This design was run with modified .lib files in place of the original ASAP7 PDK's. Gate delays, capacitances and power were changed (see the excerpt below), so these are not the results of the original ASAP7. The PDK's .lef, .gds and wire RC files are unchanged.

`config.mk`:
```
export PLATFORM = asap7
export DESIGN_NAME = fib_sweep_flat
export DESIGN_NICKNAME = d
export VERILOG_FILES = /design/src/rtl/fib_sweep_if.sv /design/src/rtl/fib_sweep.sv /design/src/flat_wrapper.sv
export SDC_FILE = /design/constraint.sdc
export NUM_CORES = 1
export LEC_CHECK = 0
export BC_NLDM_LIB_FILES = /design/modified/asap7sc7p5t_AO_RVT_FF_nldm_211120.lib /design/modified/asap7sc7p5t_INVBUF_RVT_FF_nldm_220122.lib /design/modified/asap7sc7p5t_OA_RVT_FF_nldm_211120.lib /design/modified/asap7sc7p5t_SIMPLE_RVT_FF_nldm_211120.lib /design/modified/asap7sc7p5t_SEQ_RVT_FF_nldm_220123.lib
export BUFFER_PORTS_ARGS = -buffer_cell BUFx4_ASAP7_75t_R
export CAP_MARGIN = 10
export CORE_MARGIN = 1.5
export CORE_UTILIZATION = 40
export CORNER = BC
export DETAILED_ROUTE_END_ITERATION = 6
export HOLD_SLACK_MARGIN = 10.0
export PLACE_DENSITY = 0.59
export SETUP_SLACK_MARGIN = 50.0
export SLEW_MARGIN = 20
export SYNTH_ARGS = -nofsm -noshare
export SYNTH_HDL_FRONTEND = slang
export SYNTH_SLANG_ARGS = --single-unit
```
`constraint.sdc`:
```
# times in ps, capacitances in fF
create_clock -name clk -period 475 [get_ports clk]
set_input_delay 0 -clock clk [delete_from_list [all_inputs] [get_ports clk]]
set_output_delay 0 -clock clk [all_outputs]
set_load 1 [all_outputs]
```
`src/rtl/fib_sweep_if.sv`:
```
// Bundles the fib request/response wires and the output-FIFO stream of fib_sweep.
// The sweep block uses the master modport; the fib calculator/consumer side uses the slave modport.
interface fib_sweep_if #(
    parameter int INPUT_WIDTH  = 6,
    parameter int OUTPUT_WIDTH = 32
);
    logic                    fib_go;
    logic [INPUT_WIDTH-1:0]  fib_n;
    logic [OUTPUT_WIDTH-1:0] fib_result;
    logic                    fib_overflow;
    logic                    fib_done;

    logic                    out_valid;
    logic                    out_ready;
    logic [INPUT_WIDTH-1:0]  out_n;
    logic [OUTPUT_WIDTH-1:0] out_result;
    logic                    out_overflow;

    modport master (
        output fib_go, fib_n, out_valid, out_n, out_result, out_overflow,
        input  fib_result, fib_overflow, fib_done, out_ready
    );

    modport slave (
        input  fib_go, fib_n, out_valid, out_n, out_result, out_overflow,
        output fib_result, fib_overflow, fib_done, out_ready
    );
endinterface

```
`src/rtl/fib_sweep.sv`:
```
// Sweeps n over an inclusive range, issuing one fib request per value and
// collecting {n, result, overflow} into a small FIFO drained by a valid/ready consumer.
module fib_sweep #(
    parameter int INPUT_WIDTH  = 6,
    parameter int OUTPUT_WIDTH = 32,
    parameter int FIFO_DEPTH   = 4
) (
    input  logic                   clk,
    input  logic                   rst,
    input  logic                   start,
    input  logic [INPUT_WIDTH-1:0] n_first,
    input  logic [INPUT_WIDTH-1:0] n_last,
    output logic                   busy,
    output logic                   sweep_done,
    fib_sweep_if.master            bus
);

    localparam int PTR_W   = $clog2(FIFO_DEPTH);
    localparam int CNT_W   = PTR_W + 1;
    localparam int ENTRY_W = INPUT_WIDTH + OUTPUT_WIDTH + 1;
    localparam logic [CNT_W-1:0] FULL_CNT = CNT_W'(FIFO_DEPTH);

    typedef enum logic [2:0] {
        S_IDLE      = 3'd0,
        S_ISSUE     = 3'd1,
        S_WAIT_LOW  = 3'd2,
        S_WAIT_HIGH = 3'd3,
        S_CAPTURE   = 3'd4,
        S_FINISH    = 3'd5
    } state_t;

    state_t                 state_q, state_d;
    logic [INPUT_WIDTH-1:0] cur_q, cur_d;
    logic [INPUT_WIDTH-1:0] last_q, last_d;

    logic [PTR_W-1:0]       wr_ptr_q, wr_ptr_d;
    logic [PTR_W-1:0]       rd_ptr_q, rd_ptr_d;
    logic [CNT_W-1:0]       count_q, count_d;
    logic [ENTRY_W-1:0]     mem_q [FIFO_DEPTH];
    logic [ENTRY_W-1:0]     mem_d [FIFO_DEPTH];

    logic                   fifo_full;
    logic                   fifo_valid;
    logic                   push;
    logic                   pop;
    logic                   at_last;
    logic [ENTRY_W-1:0]     head;

    // Fullness is taken from the registered count, so a same-cycle pop never frees a slot for a push.
    assign fifo_full  = (count_q == FULL_CNT);
    assign fifo_valid = (count_q != '0);
    assign push       = (state_q == S_CAPTURE) && !fifo_full;
    assign pop        = fifo_valid && bus.out_ready;
    assign at_last    = (cur_q == last_q);

    // ---------------------------------------------------------------- state register
    always_ff @(posedge clk or negedge rst) begin
        if (!rst) begin
            state_q <= S_IDLE;
        end else begin
            state_q <= state_d;
        end
    end

    // ---------------------------------------------------------------- next state
    always_comb begin
        state_d = state_q;
        unique case (state_q)
            S_IDLE: begin
                if (start) begin
                    state_d = (n_first > n_last) ? S_FINISH : S_ISSUE;
                end
            end
            S_ISSUE: begin
                state_d = S_WAIT_LOW;
            end
            S_WAIT_LOW: begin
                // fib keeps done high from its previous run; wait for it to clear.
                if (!bus.fib_done) begin
                    state_d = S_WAIT_HIGH;
                end
            end
            S_WAIT_HIGH: begin
                if (bus.fib_done) begin
                    state_d = S_CAPTURE;
                end
            end
            S_CAPTURE: begin
                if (!fifo_full) begin
                    state_d = at_last ? S_FINISH : S_ISSUE;
                end
            end
            S_FINISH: begin
                state_d = S_IDLE;
            end
            default: begin
                state_d = S_IDLE;
            end
        endcase
    end

    // ---------------------------------------------------------------- FSM outputs
    always_comb begin
        busy       = (state_q != S_IDLE);
        sweep_done = (state_q == S_FINISH);
        bus.fib_go = (state_q == S_ISSUE);
        bus.fib_n  = cur_q;
    end

    // ---------------------------------------------------------------- range tracking
    always_comb begin
        cur_d  = cur_q;
        last_d = last_q;
        if ((state_q == S_IDLE) && start) begin
            cur_d  = n_first;
            last_d = n_last;
        end else if (push && !at_last) begin
            // Compare-before-increment: cur never steps past n_last, so the top code cannot wrap.
            cur_d = cur_q + INPUT_WIDTH'(1);
        end
    end

    always_ff @(posedge clk or negedge rst) begin
        if (!rst) begin
            cur_q <= '0;
        end else begin
            cur_q <= cur_d;
        end
    end

    // ---------------------------------------------------------------- output FIFO
    always_comb begin
        wr_ptr_d = wr_ptr_q + PTR_W'(push);
        rd_ptr_d = rd_ptr_q + PTR_W'(pop);
        count_d  = count_q + CNT_W'(push) - CNT_W'(pop);
        mem_d    = mem_q;
        if (push) begin
            mem_d[wr_ptr_q] = {cur_q, bus.fib_result, bus.fib_overflow};
        end
    end

    always_ff @(posedge clk or negedge rst) begin
        if (!rst) begin
            wr_ptr_q <= '0;
            rd_ptr_q <= '0;
            count_q  <= '0;
        end else begin
            wr_ptr_q <= wr_ptr_d;
            rd_ptr_q <= rd_ptr_d;
            count_q  <= count_d;
        end
    end

    // Storage and the latched range end need no reset: both are only read once written.
    always_ff @(posedge clk) begin
        mem_q  <= mem_d;
        last_q <= last_d;
    end

    assign head = mem_q[rd_ptr_q];

    // Head fields are forced to zero while empty so the stream reads clean after reset or drain.
    always_comb begin
        bus.out_valid = fifo_valid;
        if (fifo_valid) begin
            {bus.out_n, bus.out_result, bus.out_overflow} = head;
        end else begin
            bus.out_n        = '0;
            bus.out_result   = '0;
            bus.out_overflow = 1'b0;
        end
    end

    // ---------------------------------------------------------------- properties
    a_go_single: assert property (@(posedge clk) disable iff (!rst)
        bus.fib_go |=> !bus.fib_go);

    a_count_bound: assert property (@(posedge clk) disable iff (!rst)
        count_q <= FULL_CNT);

    a_go_busy: assert property (@(posedge clk) disable iff (!rst)
        bus.fib_go |-> busy);

endmodule

```
`src/flat_wrapper.sv`:
```
// flat-port wrapper written by rule: the top's interface ports become plain ports
module fib_sweep_flat 
#(
    parameter int INPUT_WIDTH  = 6,
    parameter int OUTPUT_WIDTH = 32,
    parameter int FIFO_DEPTH   = 4
)
  (clk, rst, start, n_first, n_last, busy, sweep_done, bus_fib_go, bus_fib_n, bus_out_valid, bus_out_n, bus_out_result, bus_out_overflow, bus_fib_result, bus_fib_overflow, bus_fib_done, bus_out_ready);
  fib_sweep_if #(.INPUT_WIDTH(INPUT_WIDTH), .OUTPUT_WIDTH(OUTPUT_WIDTH)) bus_i ();
  input  logic clk;
  input  logic rst;
  input  logic start;
  input  logic [INPUT_WIDTH-1:0] n_first;
  input  logic [INPUT_WIDTH-1:0] n_last;
  output logic busy;
  output logic sweep_done;
  output wire logic [$bits(bus_i.fib_go)-1:0] bus_fib_go;
  output wire logic [$bits(bus_i.fib_n)-1:0] bus_fib_n;
  output wire logic [$bits(bus_i.out_valid)-1:0] bus_out_valid;
  output wire logic [$bits(bus_i.out_n)-1:0] bus_out_n;
  output wire logic [$bits(bus_i.out_result)-1:0] bus_out_result;
  output wire logic [$bits(bus_i.out_overflow)-1:0] bus_out_overflow;
  input wire logic [$bits(bus_i.fib_result)-1:0] bus_fib_result;
  input wire logic [$bits(bus_i.fib_overflow)-1:0] bus_fib_overflow;
  input wire logic [$bits(bus_i.fib_done)-1:0] bus_fib_done;
  input wire logic [$bits(bus_i.out_ready)-1:0] bus_out_ready;
  assign bus_fib_go = bus_i.fib_go;
  assign bus_fib_n = bus_i.fib_n;
  assign bus_out_valid = bus_i.out_valid;
  assign bus_out_n = bus_i.out_n;
  assign bus_out_result = bus_i.out_result;
  assign bus_out_overflow = bus_i.out_overflow;
  assign bus_i.fib_result = bus_fib_result;
  assign bus_i.fib_overflow = bus_fib_overflow;
  assign bus_i.fib_done = bus_fib_done;
  assign bus_i.out_ready = bus_out_ready;
  fib_sweep #(.INPUT_WIDTH(INPUT_WIDTH), .OUTPUT_WIDTH(OUTPUT_WIDTH), .FIFO_DEPTH(FIFO_DEPTH)) u_core (.clk(clk), .rst(rst), .start(start), .n_first(n_first), .n_last(n_last), .busy(busy), .sweep_done(sweep_done), .bus(bus_i));
endmodule
```
`asap7_excerpts/config.mk`:
```
# From asap7/config.mk (excerpt)
# A value set with ?= is a default, which the design's own settings replace.
export DONT_USE_CELLS          = *x1p*_ASAP7* *xp*_ASAP7*
export DONT_USE_CELLS          += SDF* ICG*
export PLACE_DENSITY ?= 0.60
export MIN_ROUTING_LAYER       ?= M2
export MIN_CLK_ROUTING_LAYER   ?= M4
export MAX_ROUTING_LAYER       ?= M7
```
`asap7_excerpts/tech.lef`:
```
# From asap7/lef/asap7_tech_1x_201209.lef (excerpt)
LAYER M1
  TYPE ROUTING ;
  DIRECTION VERTICAL ;
  PITCH 0.036 ;
  WIDTH 0.018 ;
END M1
LAYER M2
  TYPE ROUTING ;
  DIRECTION HORIZONTAL ;
  WIDTH 0.018 ;
  PITCH 0.045 0.036 ;
END M2
LAYER M3
  TYPE ROUTING ;
  DIRECTION VERTICAL ;
  PITCH 0.036 ;
  WIDTH 0.018 ;
END M3
LAYER M4
  TYPE ROUTING ;
  DIRECTION HORIZONTAL ;
  PITCH 0.048 ;
  WIDTH 0.024 ;
END M4
LAYER M5
  TYPE ROUTING ;
  DIRECTION VERTICAL ;
  PITCH 0.048 ;
  WIDTH 0.024 ;
END M5
LAYER M6
  TYPE ROUTING ;
  DIRECTION HORIZONTAL ;
  PITCH 0.064 ;
  WIDTH 0.032 ;
END M6
LAYER M7
  TYPE ROUTING ;
  DIRECTION VERTICAL ;
  PITCH 0.064 ;
  WIDTH 0.032 ;
  TYPE ROUTING ;
  DIRECTION VERTICAL ;
END M7
# From asap7/lef/asap7sc7p5t_28_R_1x_220121a.lef (excerpt)
SITE asap7sc7p5t
  CLASS CORE ;
  SIZE 0.054 BY 0.270 ;
END asap7sc7p5t
```
`asap7_excerpts/setRC.tcl`:
```
# From asap7/setRC.tcl (excerpt)
# kohm/um and fF/um, for estimates until the routed wires are extracted.
set_layer_rc -layer M2 -resistance 4.62311E-02 -capacitance 1.84542E-01
set_layer_rc -layer M3 -resistance 3.63251E-02 -capacitance 1.53955E-01
set_layer_rc -layer M4 -resistance 2.03083E-02 -capacitance 1.89434E-01
set_layer_rc -layer M5 -resistance 1.93005E-02 -capacitance 1.71593E-01
set_layer_rc -layer M6 -resistance 1.18619E-02 -capacitance 1.76146E-01
set_layer_rc -layer M7 -resistance 1.25311E-02 -capacitance 1.47030E-01
set_wire_rc -signal -resistance 3.23151E-02 -capacitance 1.73323E-01
set_wire_rc -clock -resistance 5.13971E-02 -capacitance 1.44549E-01
```
`asap7_excerpts/modified/cells.lib`:
```
/* modified .lib: these are not the original PDK's values */
/* Excerpt of the modified library that the flow read. It holds, for a selection of cell families,
   the type with the most total area after synthesis. It also covers part of the worst setup path
   after synthesis. Some of that path's arcs have their delay table, with only the index points near
   the path's slews and loads. Of an arc's conditions, only those that set its delay on the path are
   kept. Further tables are examples, with their first few index points only. All files have the
   units and conditions of the first. Other cells, attributes and tables are omitted. */
/* /design/modified/asap7sc7p5t_AO_RVT_FF_nldm_211120.lib (modified) */
library (asap7sc7p5t_AO_RVT_FF_nldm_211120) {
  delay_model : table_lookup;
  capacitive_load_unit (1,ff);
  leakage_power_unit : "1pW";
  time_unit : "1ps";
  voltage_unit : "1V";
  nom_voltage : 0.77;
  lu_table_template (delay_template_7x7_x1) {
    variable_1 : input_net_transition;
    variable_2 : total_output_net_capacitance;
  }
  power_lut_template (power_template_7x7_x1) {
    variable_1 : input_transition_time;
    variable_2 : total_output_net_capacitance;
  }
  cell (AO21x1_ASAP7_75t_R) {
    area : 0.08748;
    leakage_power () {
      value : 144.347;
    }
    pin (Y) {
      direction : output;
      function : "(A1 * A2) + (B)";
      timing () {
        related_pin : "A1";
        timing_sense : positive_unate;
        timing_type : combinational;
        cell_rise (delay_template_7x7_x1) {
          index_1 ("5, 10");
          index_2 ("0.72, 1.44, 2.88");
          values ( \
            "15.751, 18.6568, 23.8614", \
            "16.8726, 19.783, 24.9807" \
          );
        }
      }
      internal_power () {
        related_pin : "B";
        when : "(!A1 * !A2)";
        rise_power (power_template_7x7_x1) {
          index_1 ("5, 10, 20");
          index_2 ("0.72, 1.44, 2.88");
          values ( \
            "0.125809, 0.131727, 0.13686", \
            "0.119768, 0.124638, 0.129951", \
            "0.116231, 0.120646, 0.126256" \
          );
        }
      }
    }
    pin (A1) {
      direction : input;
      capacitance : 0.688209;
    }
    pin (A2) {
      direction : input;
      capacitance : 0.703932;
    }
    pin (B) {
      direction : input;
      capacitance : 0.704254;
    }
  }
}
/* /design/modified/asap7sc7p5t_INVBUF_RVT_FF_nldm_220122.lib (modified) */
library (asap7sc7p5t_INVBUF_RVT_FF_nldm_211120) {
  lu_table_template (delay_template_7x7_x1) {
    variable_1 : input_net_transition;
    variable_2 : total_output_net_capacitance;
  }
  cell (BUFx2_ASAP7_75t_R) {
    area : 0.0729;
    leakage_power () {
      value : 104.374;
    }
    pin (Y) {
      direction : output;
      function : "A";
      timing () {
        related_pin : "A";
        timing_sense : positive_unate;
        timing_type : combinational;
        cell_rise (delay_template_7x7_x1) {
          index_1 ("5, 10, 20");
          index_2 ("1.44, 2.88");
          values ( \
            "13.4747, 15.9031", \
            "15.0938, 17.516", \
            "17.9631, 20.3702" \
          );
        }
      }
    }
    pin (A) {
      direction : input;
      capacitance : 0.865563;
    }
  }
  cell (INVx1_ASAP7_75t_R) {
    area : 0.04374;
    leakage_power () {
      value : 48.5981;
    }
    pin (Y) {
      direction : output;
      function : "!A";
      timing () {
        related_pin : "A";
        timing_sense : negative_unate;
        timing_type : combinational;
        cell_rise (delay_template_7x7_x1) {
          index_1 ("20, 40, 80");
          index_2 ("0.72, 1.44, 2.88");
          values ( \
            "13.2032, 17.563, 24.4329", \
            "17.6056, 23.387, 32.5899", \
            "23.6632, 31.6011, 43.8687" \
          );
        }
      }
    }
    pin (A) {
      direction : input;
      capacitance : 1.03925;
    }
  }
}
/* /design/modified/asap7sc7p5t_OA_RVT_FF_nldm_211120.lib (modified) */
library (asap7sc7p5t_OA_RVT_FF_nldm_211120) {
  lu_table_template (delay_template_7x7_x1) {
    variable_1 : input_net_transition;
    variable_2 : total_output_net_capacitance;
  }
  power_lut_template (power_template_7x7_x1) {
    variable_1 : input_transition_time;
    variable_2 : total_output_net_capacitance;
  }
  cell (OA211x2_ASAP7_75t_R) {
    area : 0.11664;
    leakage_power () {
      value : 257.096;
    }
    pin (Y) {
      direction : output;
      function : "(A1 * B * C) + (A2 * B * C)";
      internal_power () {
        related_pin : "C";
        when : "(!A1 * A2 * B)";
        rise_power (power_template_7x7_x1) {
          index_1 ("5, 10");
          index_2 ("1.44, 2.88, 5.76");
          values ( \
            "0.399087, 0.40952, 0.425578", \
            "0.395386, 0.405466, 0.421662" \
          );
        }
      }
    }
    pin (A1) {
      direction : input;
      capacitance : 0.681869;
    }
    pin (A2) {
      direction : input;
      capacitance : 0.718728;
    }
    pin (B) {
      direction : input;
      capacitance : 0.550641;
    }
    pin (C) {
      direction : input;
      capacitance : 0.563549;
    }
  }
  cell (OAI21x1_ASAP7_75t_R) {
    area : 0.11664;
    pin (Y) {
      direction : output;
      function : "(!A1 * !A2) + (!B)";
      timing () {
        related_pin : "B";
        timing_sense : negative_unate;
        timing_type : combinational;
        when : "(!A1 * A2)";
        cell_fall (delay_template_7x7_x1) {
          index_1 ("40, 80");
          index_2 ("1.44, 2.88");
          values ( \
            "23.0978, 30.1971", \
            "28.9697, 38.3921" \
          );
        }
      }
    }
    pin (A1) {
      direction : input;
      capacitance : 1.5614;
    }
    pin (A2) {
      direction : input;
      capacitance : 1.35944;
    }
    pin (B) {
      direction : input;
      capacitance : 1.7374;
    }
  }
}
/* /design/modified/asap7sc7p5t_SIMPLE_RVT_FF_nldm_211120.lib (modified) */
library (asap7sc7p5t_SIMPLE_RVT_FF_nldm_250407) {
  lu_table_template (delay_template_7x7) {
    variable_1 : input_net_transition;
    variable_2 : total_output_net_capacitance;
  }
  cell (AND2x2_ASAP7_75t_R) {
    area : 0.08748;
    cell_leakage_power : 137.084;
    leakage_power () {
      value : 137.084;
    }
    pin (Y) {
      direction : output;
      function : "(A * B)";
      timing () {
        related_pin : "B";
        timing_sense : positive_unate;
        timing_type : combinational;
        cell_fall (delay_template_7x7) {
          index_1 ("10, 20, 40, 80, 160");
          index_2 ("1.44, 2.88");
          values ( \
            "19.3087, 22.0905", \
            "23.2743, 26.0371", \
            "29.2387, 32.1763", \
            "37.6712, 40.8368", \
            "49.7672, 53.3277" \
          );
        }
      }
    }
    pin (A) {
      direction : input;
      capacitance : 0.786083;
    }
    pin (B) {
      direction : input;
      capacitance : 0.802045;
    }
  }
  cell (FAx1_ASAP7_75t_R) {
    area : 0.20412;
    cell_leakage_power : 232.688;
    leakage_power () {
      value : 232.688;
    }
    pin (CON) {
      direction : output;
      function : "(!A * !B) + (!A * !CI) + (!B * !CI)";
      timing () {
        related_pin : "CI";
        timing_sense : negative_unate;
        timing_type : combinational;
        when : "(!A * B)";
        cell_rise (delay_template_7x7) {
          index_1 ("10, 20");
          index_2 ("1.44, 2.88");
          values ( \
            "30.092, 42.293", \
            "34.9947, 47.2083" \
          );
        }
      }
    }
    pin (SN) {
      direction : output;
      function : "(A * B * !CI) + (A * !B * CI) + (!A * B * CI) + (!A * !B * !CI)";
    }
    pin (A) {
      direction : input;
      capacitance : 3.08535;
    }
    pin (B) {
      direction : input;
      capacitance : 3.38539;
    }
    pin (CI) {
      direction : input;
      capacitance : 2.49345;
    }
  }
  cell (NAND2x1_ASAP7_75t_R) {
    area : 0.08748;
    cell_leakage_power : 101.502;
    leakage_power () {
      value : 101.502;
    }
    pin (Y) {
      direction : output;
      function : "(!A) + (!B)";
    }
    pin (A) {
      direction : input;
      capacitance : 1.48899;
    }
    pin (B) {
      direction : input;
      capacitance : 1.49116;
    }
  }
  cell (NAND3x1_ASAP7_75t_R) {
    area : 0.16038;
    pin (Y) {
      direction : output;
      function : "(!A) + (!B) + (!C)";
      timing () {
        related_pin : "B";
        timing_sense : negative_unate;
        timing_type : combinational;
        cell_fall (delay_template_7x7) {
          index_1 ("80, 160");
          index_2 ("2.88, 5.76");
          values ( \
            "28.319, 40.7909", \
            "32.151, 48.9954" \
          );
        }
      }
    }
    pin (A) {
      direction : input;
      capacitance : 1.96054;
    }
    pin (B) {
      direction : input;
      capacitance : 1.9071;
    }
    pin (C) {
      direction : input;
      capacitance : 1.84011;
    }
  }
  cell (NOR2x1_ASAP7_75t_R) {
    area : 0.08748;
    cell_leakage_power : 88.9934;
    leakage_power () {
      value : 88.9934;
    }
    pin (Y) {
      direction : output;
      function : "(!A * !B)";
      timing () {
        related_pin : "A";
        timing_sense : negative_unate;
        timing_type : combinational;
        cell_rise (delay_template_7x7) {
          index_1 ("5, 10");
          index_2 ("0.72, 1.44");
          values ( \
            "8.16867, 10.443", \
            "9.63594, 11.9828" \
          );
        }
      }
    }
    pin (A) {
      direction : input;
      capacitance : 1.42717;
    }
    pin (B) {
      direction : input;
      capacitance : 1.44649;
    }
  }
  cell (OR3x1_ASAP7_75t_R) {
    area : 0.08748;
    cell_leakage_power : 99.7452;
    leakage_power () {
      value : 99.7452;
    }
    pin (Y) {
      direction : output;
      function : "(A) + (B) + (C)";
      timing () {
        related_pin : "A";
        timing_sense : positive_unate;
        timing_type : combinational;
        cell_rise (delay_template_7x7) {
          index_1 ("5, 10, 20");
          index_2 ("0.72, 1.44");
          values ( \
            "15.178, 18.3405", \
            "17.3161, 20.4826", \
            "20.2367, 23.4487" \
          );
        }
      }
    }
    pin (A) {
      direction : input;
      capacitance : 0.830193;
    }
    pin (B) {
      direction : input;
      capacitance : 0.778747;
    }
    pin (C) {
      direction : input;
      capacitance : 0.82076;
    }
  }
  cell (TIEHIx1_ASAP7_75t_R) {
    area : 0.04374;
    cell_leakage_power : 2.20536;
    leakage_power () {
      value : 2.20536;
    }
    pin (H) {
      direction : output;
      function : "1";
    }
  }
  cell (XNOR2x2_ASAP7_75t_R) {
    area : 0.16038;
    cell_leakage_power : 382.825;
    leakage_power () {
      value : 382.825;
    }
    pin (Y) {
      direction : output;
      function : "(A * B) + (!A * !B)";
      timing () {
        related_pin : "A";
        timing_sense : non_unate;
        timing_type : combinational;
        cell_rise (delay_template_7x7) {
          index_1 ("5, 10, 20");
          index_2 ("1.44, 2.88");
          values ( \
            "17.0029, 18.8622", \
            "17.9504, 19.8141", \
            "19.6086, 21.4699" \
          );
        }
      }
    }
    pin (A) {
      direction : input;
      capacitance : 1.58007;
    }
    pin (B) {
      direction : input;
      capacitance : 1.48094;
    }
  }
}
/* /design/modified/asap7sc7p5t_SEQ_RVT_FF_nldm_220123.lib (modified) */
library (asap7sc7p5t_SEQ_RVT_FF_nldm_220123) {
  lu_table_template (delay_template_7x7) {
    variable_1 : input_net_transition;
    variable_2 : total_output_net_capacitance;
  }
  power_lut_template (passive_power_template_7x1) {
    variable_1 : input_transition_time;
  }
  cell (DFFASRHQNx1_ASAP7_75t_R) {
    area : 0.37908;
    pin (QN) {
      direction : output;
      function : "IQN";
      timing () {
        related_pin : "CLK";
        timing_sense : non_unate;
        timing_type : rising_edge;
        cell_rise (delay_template_7x7) {
          index_1 ("5, 10, 20");
          index_2 ("2.88, 5.76, 11.52");
          values ( \
            "62.0492, 75.0178, 97.0782", \
            "64.0968, 77.0626, 99.1726", \
            "67.7251, 80.6949, 102.797" \
          );
        }
      }
    }
    pin (CLK) {
      direction : input;
      capacitance : 0.538373;
    }
    pin (D) {
      direction : input;
      capacitance : 0.667069;
    }
    pin (RESETN) {
      direction : input;
      capacitance : 0.859113;
    }
    pin (SETN) {
      direction : input;
      capacitance : 1.24597;
    }
    ff (IQN,IQNN) {
      clear : "!SETN";
      clocked_on : "CLK";
      next_state : "!D";
      preset : "!RESETN";
    }
  }
  cell (DFFHQNx1_ASAP7_75t_R) {
    area : 0.2916;
    leakage_power () {
      value : 179.331;
    }
    pin (QN) {
      direction : output;
      function : "IQN";
    }
    pin (CLK) {
      direction : input;
      capacitance : 0.558551;
      internal_power () {
        when : "(!D * !QN)";
        fall_power (passive_power_template_7x1) {
          index_1 ("5, 10, 20");
          values ( \
            "1.08761, 1.07883, 1.07101" \
          );
        }
      }
    }
    pin (D) {
      direction : input;
      capacitance : 0.664844;
    }
    ff (IQN,IQNN) {
      clocked_on : "CLK";
      next_state : "!D";
    }
  }
}
```
# results with the modified .lib
* Yosys cells after proc, flatten, opt, wreduce, memory -nomap -nowiden
Cells that the tools add are included.
** Cells by class
- Reductions and logical operators :: 12
- Bitwise logic cells :: 2
- Mux-type cells :: 18
- Equal/unequal tests :: 11
- Add/sub/neg operators :: 5
- Order comparisons :: 4
** Operators with widths (number)
- bitwise mux 156 bit :: 1
- two-way mux 39 bit :: 3
- binary-select mux 39 bit (select 2 bit) :: 1
- demux 39 bit (select 2 bit) :: 1
- two-way mux 32 bit :: 1
- two-way mux 3 bit :: 6
- two-way mux 6 bit :: 3
- case mux 3 bit (5 select lines) :: 1
- equality test 3 bit, second input constant :: 3
- inequality test 2 bit, second input constant :: 4
- adder 6 x 1 -> 6 bit, second input constant :: 1
- equality test 3 x 2 -> 1 bit, second input constant :: 2
- equality test 6 bit :: 1
- greater-or-equal comparator 3 bit, second input constant :: 2
- greater-than comparator 6 bit :: 1
- NOT 2 -> 3 bit :: 2
- nonzero test 3 bit :: 2
- logical AND 1 bit :: 5
- adder 2 x 1 -> 2 bit :: 2
- AND reduction 4 bit :: 1
- adder 3 x 1 -> 3 bit :: 1
- equality test 3 x 1 -> 1 bit, second input constant :: 1
- logical NOT 3 bit :: 1
- < comparator 3 x 1 -> 1 bit, second input constant :: 1
- other kinds (4) :: 5
** Word-level totals
- Bits in registers :: 178
- Word-level logic and storage cells :: 62
- Bits of input ports :: 50
- Output and inout port bits :: 49

* Logic depth before layout (Yosys ltp)
- Depth after elaboration :: 6
- Depth in mapped cells :: 8
- Depth with buffers taken out :: 8

* Least setup slack after synthesis
No wires, ideal clock.
- Path type :: register -> register
- Start :: reg u_core.count_q[1]
- End :: reg u_core.count_q[1]
- Required time :: 452.9 ps
- Slack :: 119.8 ps
- Clock period less this slack :: 355.2 ps
- Library setup time :: 22.1 ps
- Path buffers :: 0
- Arrival time :: 333.1 ps
- Cell stages (with the launch flop) :: 8
- Cell sequence :: DFFASRHQNx1 > NAND3x1 > AND2x2 > NAND2x1 > OAI21x1 > AND2x2 > FAx1 > INVx1
** Between the ends
- Word-level cells in the longest chain between the ends :: 5
- Elaborated cells between the ends (all ways) :: 7
- Classes of those cells :: add/sub (2); eq/ne (1); reduce/logical (4)
** RTL lines
- from (decl) :: line fib_sweep.sv:38 : logic [CNT_W-1:0] count_q, count_d;
- from (signal assigned) :: line fib_sweep.sv:150 : count_q <= count_d;
- equality test 3 bit :: line fib_sweep.sv:50 : assign fifo_full = (count_q == FULL_CNT);
- logical NOT 1 bit :: line fib_sweep.sv:52 : assign push = (state_q == S_CAPTURE) && !fifo_full;
- logical AND 1 bit :: line fib_sweep.sv:52
- adder 3 x 1 -> 3 bit :: line fib_sweep.sv:135 : count_d = count_q + CNT_W'(push) - CNT_W'(pop);
- subtractor 3 x 1 -> 3 bit * :: line fib_sweep.sv:135
- named net u_core.count_d[1] :: line fib_sweep.sv:38
Mark *: on every way through the listed nets, which the timed path passes. The rest lies on a longest branch.
A chain may end at the register's enable or synchronous reset.

* Worst setup path in the final report
- Start :: reg u_core.rd_ptr_q[1]
- End :: out bus_out_result[30]
** Between the ends
- Word-level cells in the longest chain between the ends :: 5
** RTL lines
- from (decl) :: line fib_sweep.sv:37 : logic [PTR_W-1:0] rd_ptr_q, rd_ptr_d;
- from (signal assigned) :: line fib_sweep.sv:149 : rd_ptr_q <= rd_ptr_d;
- NOT 2 -> 3 bit (implied by the code) :: line fib_sweep.sv:160 : assign head = mem_q[rd_ptr_q];
- binary-select mux 39 bit (select 2 bit) :: line fib_sweep.sv:160
- two-way mux 39 bit (implied by the code) (2 in series) :: line fib_sweep.sv:160
- two-way mux 32 bit :: line fib_sweep.sv:165 : if (fifo_valid) begin
- to (decl) :: line flat_wrapper.sv:21 : output wire logic [$bits(bus_i.out_result)-1:0] bus_out_result;
No other way between the ends. The select of a mux whose other input is x is not followed.

* Use of the excerpt's cells after synthesis
** Cells by type
- DFFHQNx1 :: number 162, total area 47.239 um^2
- AO21x1 :: number 140, total area 12.247 um^2
- OA211x2 :: number 82, total area 9.564 um^2
- NOR2x1 :: number 109, total area 9.535 um^2
- NAND2x1 :: number 108, total area 9.448 um^2
- DFFASRHQNx1 :: number 16, total area 6.065 um^2
- INVx1 :: number 113, total area 4.943 um^2
- AND2x2 :: number 42, total area 3.674 um^2
- BUFx2 :: number 43, total area 3.135 um^2
- XNOR2x2 :: number 6, total area 0.962 um^2
- OR3x1 :: number 9, total area 0.787 um^2
- NAND3x1 :: number 3, total area 0.481 um^2
- OAI21x1 :: number 2, total area 0.233 um^2
- FAx1 :: number 1, total area 0.204 um^2
- TIEHIx1 :: number 1, total area 0.044 um^2
- other types (20) :: number 144, total area 15.382 um^2
- total :: number 981, total area 123.945 um^2

* Worst setup path after synthesis, arc by arc
No wires, ideal clock.
** Launch
- Path type :: register -> register
- Launch clock arrival :: 0.0 ps
** Arc by arc
- DFFASRHQNx1 :: arc CLK -> QN, edge in and out rise -> rise, input slew 0.0 ps, output load 8.75 fF, cell delay 84.4 ps
- NAND3x1 :: arc B -> Y, edge in and out rise -> fall, input slew 81.3 ps, output load 5.14 fF, cell delay 38.2 ps
- AND2x2 :: arc B -> Y, edge in and out fall -> fall, input slew 54.7 ps, output load 2.83 fF, cell delay 35.3 ps
- NAND2x1 :: arc B -> Y, edge in and out fall -> rise, input slew 14.9 ps, output load 5.12 fF, cell delay 31.1 ps
- OAI21x1 :: arc B -> Y, edge in and out rise -> fall, input slew 66.2 ps, output load 2.14 fF, cell delay 31.2 ps
- AND2x2 :: arc B -> Y, edge in and out fall -> fall, input slew 39.3 ps, output load 2.49 fF, cell delay 31.2 ps
- FAx1 :: arc CI -> CON, edge in and out fall -> rise, input slew 13.3 ps, output load 1.57 fF, cell delay 32.8 ps
- FAx1 :: arc CON -> SN, edge in and out rise -> fall, input slew 68.9 ps, output load 1.04 fF, cell delay 29.6 ps
- INVx1 :: arc A -> Y, edge in and out fall -> rise, input slew 55.4 ps, output load 0.67 fF, cell delay 19.5 ps
** End of the path
- Arrival time :: 333.1 ps
- Required time :: 452.9 ps
- Slack :: 119.8 ps

# results with the modified .lib
==> results by group <==
Clock tree
  • TritonCTS clock tree: built
  • Post-CTS Resized: 0
  • Clk buf depth: 2
  • Htree depth: 4
  • Clk root buf: BUFx4
  • TritonCTS buffer count: 17
  • Clock Latency Late Sink: 80 ps
  • Clk pin slew, worst setup/hold paths: 15 ps
  • Clock net sink count: 178

Detailed routing
  • Drt drc: 0
  • Via density: 6.23
  • Total length of routed wires: 2670 µm
  • DR pass1 iterations: 4
  • Via count: 9442
  • Initial detailed-routing violation count: 170
  • Wire length per cell: 1.76 µm
  • Final ANT Viol Nets: 0

Logic synthesis
  • Post-synthesis cell type count: 35
  • Simple-Gate Fraction of Synth Area: 20.7%
  • Mapped Area: 124 µm²
  • Seq/Total Area, Yosys: 43.0%
  • Syn Area/Cell: 0.126 µm²
  • Cells after synthesis: 981
  • Dominant synthesized flop cell: DFFHQNx1
  • YS warnings: 1
  • Largest cells by area after synthesis: DFFHQNx1 38%, AO21x1 9.9%, OA211x2 7.7%
  • Largest family of logic cells by synthesized area: compound AO/OA/AOI/OAI gates
  • Adder-Cell Fraction of Synth Area: 0.165%
  • Post-synth top area share: 38.1%
  • FFs w/ async S/R, synth: 8.99%
  • XOR/XNOR Fraction of Synth Area: 1.29%
  • Post-synthesis compound-gate area fraction: 25.7%
  • Synth area leader: DFFHQNx1
  • Most common cell in the netlist: DFFHQNx1
  • Synth Register Bits: 178
  • Synth top cells by count: 162 x DFFHQNx1, 140 x AO21x1, 113 x INVx1

STA
  • Final setup fails: 0
  • Setup Skew: 6.31 ps
  • Max Slew Vio Count: 0
  • Min Tclk post-route: 409 ps
  • Fin. Hold Viols: 0
  • RSZ-0062 raised after global routing: no
  • Fin crit share: 86.0%
  • Setup total negative slack: 0 ps
  • Slew Limit Headroom: 33.4%
  • Worst Tran Pin Value: 213 ps
  • Max Fclk: 2450 MHz

Critical path
  • CP Class: flip-flop to output port
  • Data arrival time of the worst path: 409 ps
  • Worst reg2reg path depth: 7
  • CP max FO: 34
  • CP Capture Type: output port
  • CP required: 475 ps
  • Worst setup SP type: flip-flop

Die
  • Die area: 424 µm²
  • Die H: 20.6 µm
  • Starting density of the core: 40.9%
  • Die Wd: 20.6 µm
  • FP Rows: 64
  • Core area: 303 µm²
  • # IOs: 99

Finish
  • Layout Nets: 1426
  • Synth-to-layout area growth: 31.2%
  • # diodes: 0
  • Post-route cell area: 163 µm²
  • Non-Filler Instances: 1516
  • Fillers: 1647
  • Layout cell share with drive strength beyond 1: 49.1%

Global route
  • Gr usage total: 7.51%
  • First-pass GRT wire length: 4190 µm
  • Total gr overflow: 0
  • Vias in the first global route: 8603
  • Largest net degree at the start of global routing: 45

Power
  • Power per cell area: 27200 nW/µm²
  • Clock Power Share: 11.9%
  • Maximum vdd drop: 6.48 mV
  • Switch share: 29.8%
  • Switching power of the nets: 1.32 mW
  • Int Pwr: 3.10 mW
  • Leakage Power: 153 nW
  • Logic pwr share: 47.2%
  • Sequential share of power: 40.9%

Placed design
  • Placed Instances: 1171
  • Placed inst area: 135 µm²
  • I/O Buffers: 98
  • HPWL after DPL: 1600 µm
  • Global placer's final weighted congestion: 0.523

Status
  • Status: finished, final reports clean

Hold path
  • Hold path cells: 7
  • Min-delay worst type: primary input to flip-flop

Flow run
  • Max-cap violation count: 0
[per-layer routing]
metal	wire [µm]	track usage [%]	vias to the layer above
M1	-	-	3983
M2	1150	17.6	5064
M3	1280	14.7	326
M4	172	2.15	69
M5	70	2.09	0
M6	0	0	0
M7	0	0	-
[cell type report]
class | count | area, µm² | area share [%]
multi-input combinational | 612 | 59.7 | 36.7
sequential | 178 | 53.3 | 32.8
timing repair buffer | 434 | 35.4 | 21.7
inverter | 116 | 5.18 | 3.18
clock buffer | 21 | 3.79 | 2.33
tap | 128 | 3.73 | 2.29
clock inverter | 11 | 0.889 | 0.547
tie | 16 | 0.700 | 0.430
[kinds of logic (layout without fill, tap and decap cells)]
family                     Yosys count  in the layout
adders and majority gates            1              1
xor gates and xnor gates            10             10
DFF                                178            178
buffers and inverters              190            582
and+or+nand+nor                    289            289
other                                1             16
AOI/OAI and AO/OA                  312            312
[power groups by stage]
stage / Clock, mW / Combinational (mW) / Sequential (mW)
after floorplan: 0 / 1.55 / 1.80
after global placement: 0 / 1.92 / 1.85
after detailed placement: 0 / 1.92 / 1.84
after CTS: 0.531 / 2.05 / 1.81
after global routing: 0.547 / 2.18 / 1.83
final: 0.525 / 2.09 / 1.81
[state kept, by name, summed over array words and instances, names as in the netlist]
register and flops:
u_core.bus.fib_n 6, u_core.count_q 3, u_core.last_q 6, u_core.mem_q 156
u_core.rd_ptr_q 2, u_core.state_q 3, u_core.wr_ptr_q 2
[timing repair]
action / CTS / global route
endpoints found under the setup margin: 0 / 1
setup buffers: 0 / 0
endpoints found under the hold margin: 167 / 27
hold buffers: 243 / 70
[worst paths after layout]
path	startpoint	to	slack [ps]
max	u_core.rd_ptr_q[1]	bus_out_result[30]	66
min	bus_fib_result[7]	u_core.mem_q[86]	12
max reg2reg	u_core.state_q[2]	u_core.mem_q[13]	69
min reg2reg	u_core.mem_q[47]	u_core.mem_q[47]	68
max in group asynchronous	rst	u_core.bus.fib_n[2]	424
min in group asynchronous	rst	u_core.state_q[0]	23
[per-stage QoR]
stage	power (mW)	utilization (%)	hold slack, ps	setup WS [ps]
floorplan	3.35	-	-22.7	120
detailed placement	3.77	44.6	3.68	79.5
CTS	4.39	52.0	-51.0	65.7
finish	4.42	53.6	12.1	66.5
global placement	3.76	44.6	3.28	83.0
global route	4.55	53.6	10.3	55.7
[cell usage in the layout (no fill, tap or decap), drive strengths merged, types with 16 or more instances in the layout]
cell type  count
AND2          42
AO21         140
BUF          455
DFFASRHQN     16
DFFHQN       162
INV          127
NAND2        108
NOR2         109
OA21          68
OA211         82
TIEHI         16
[worst max-delay path, stage by stage (launching register included)]
cell and delay [ps]:
DFFASRHQNx1 145, BUFx6f 43, NAND2x1 15, OA211x2 48, OA21x2 31, BUFx4 21
(Power assumes the default switching activity.)
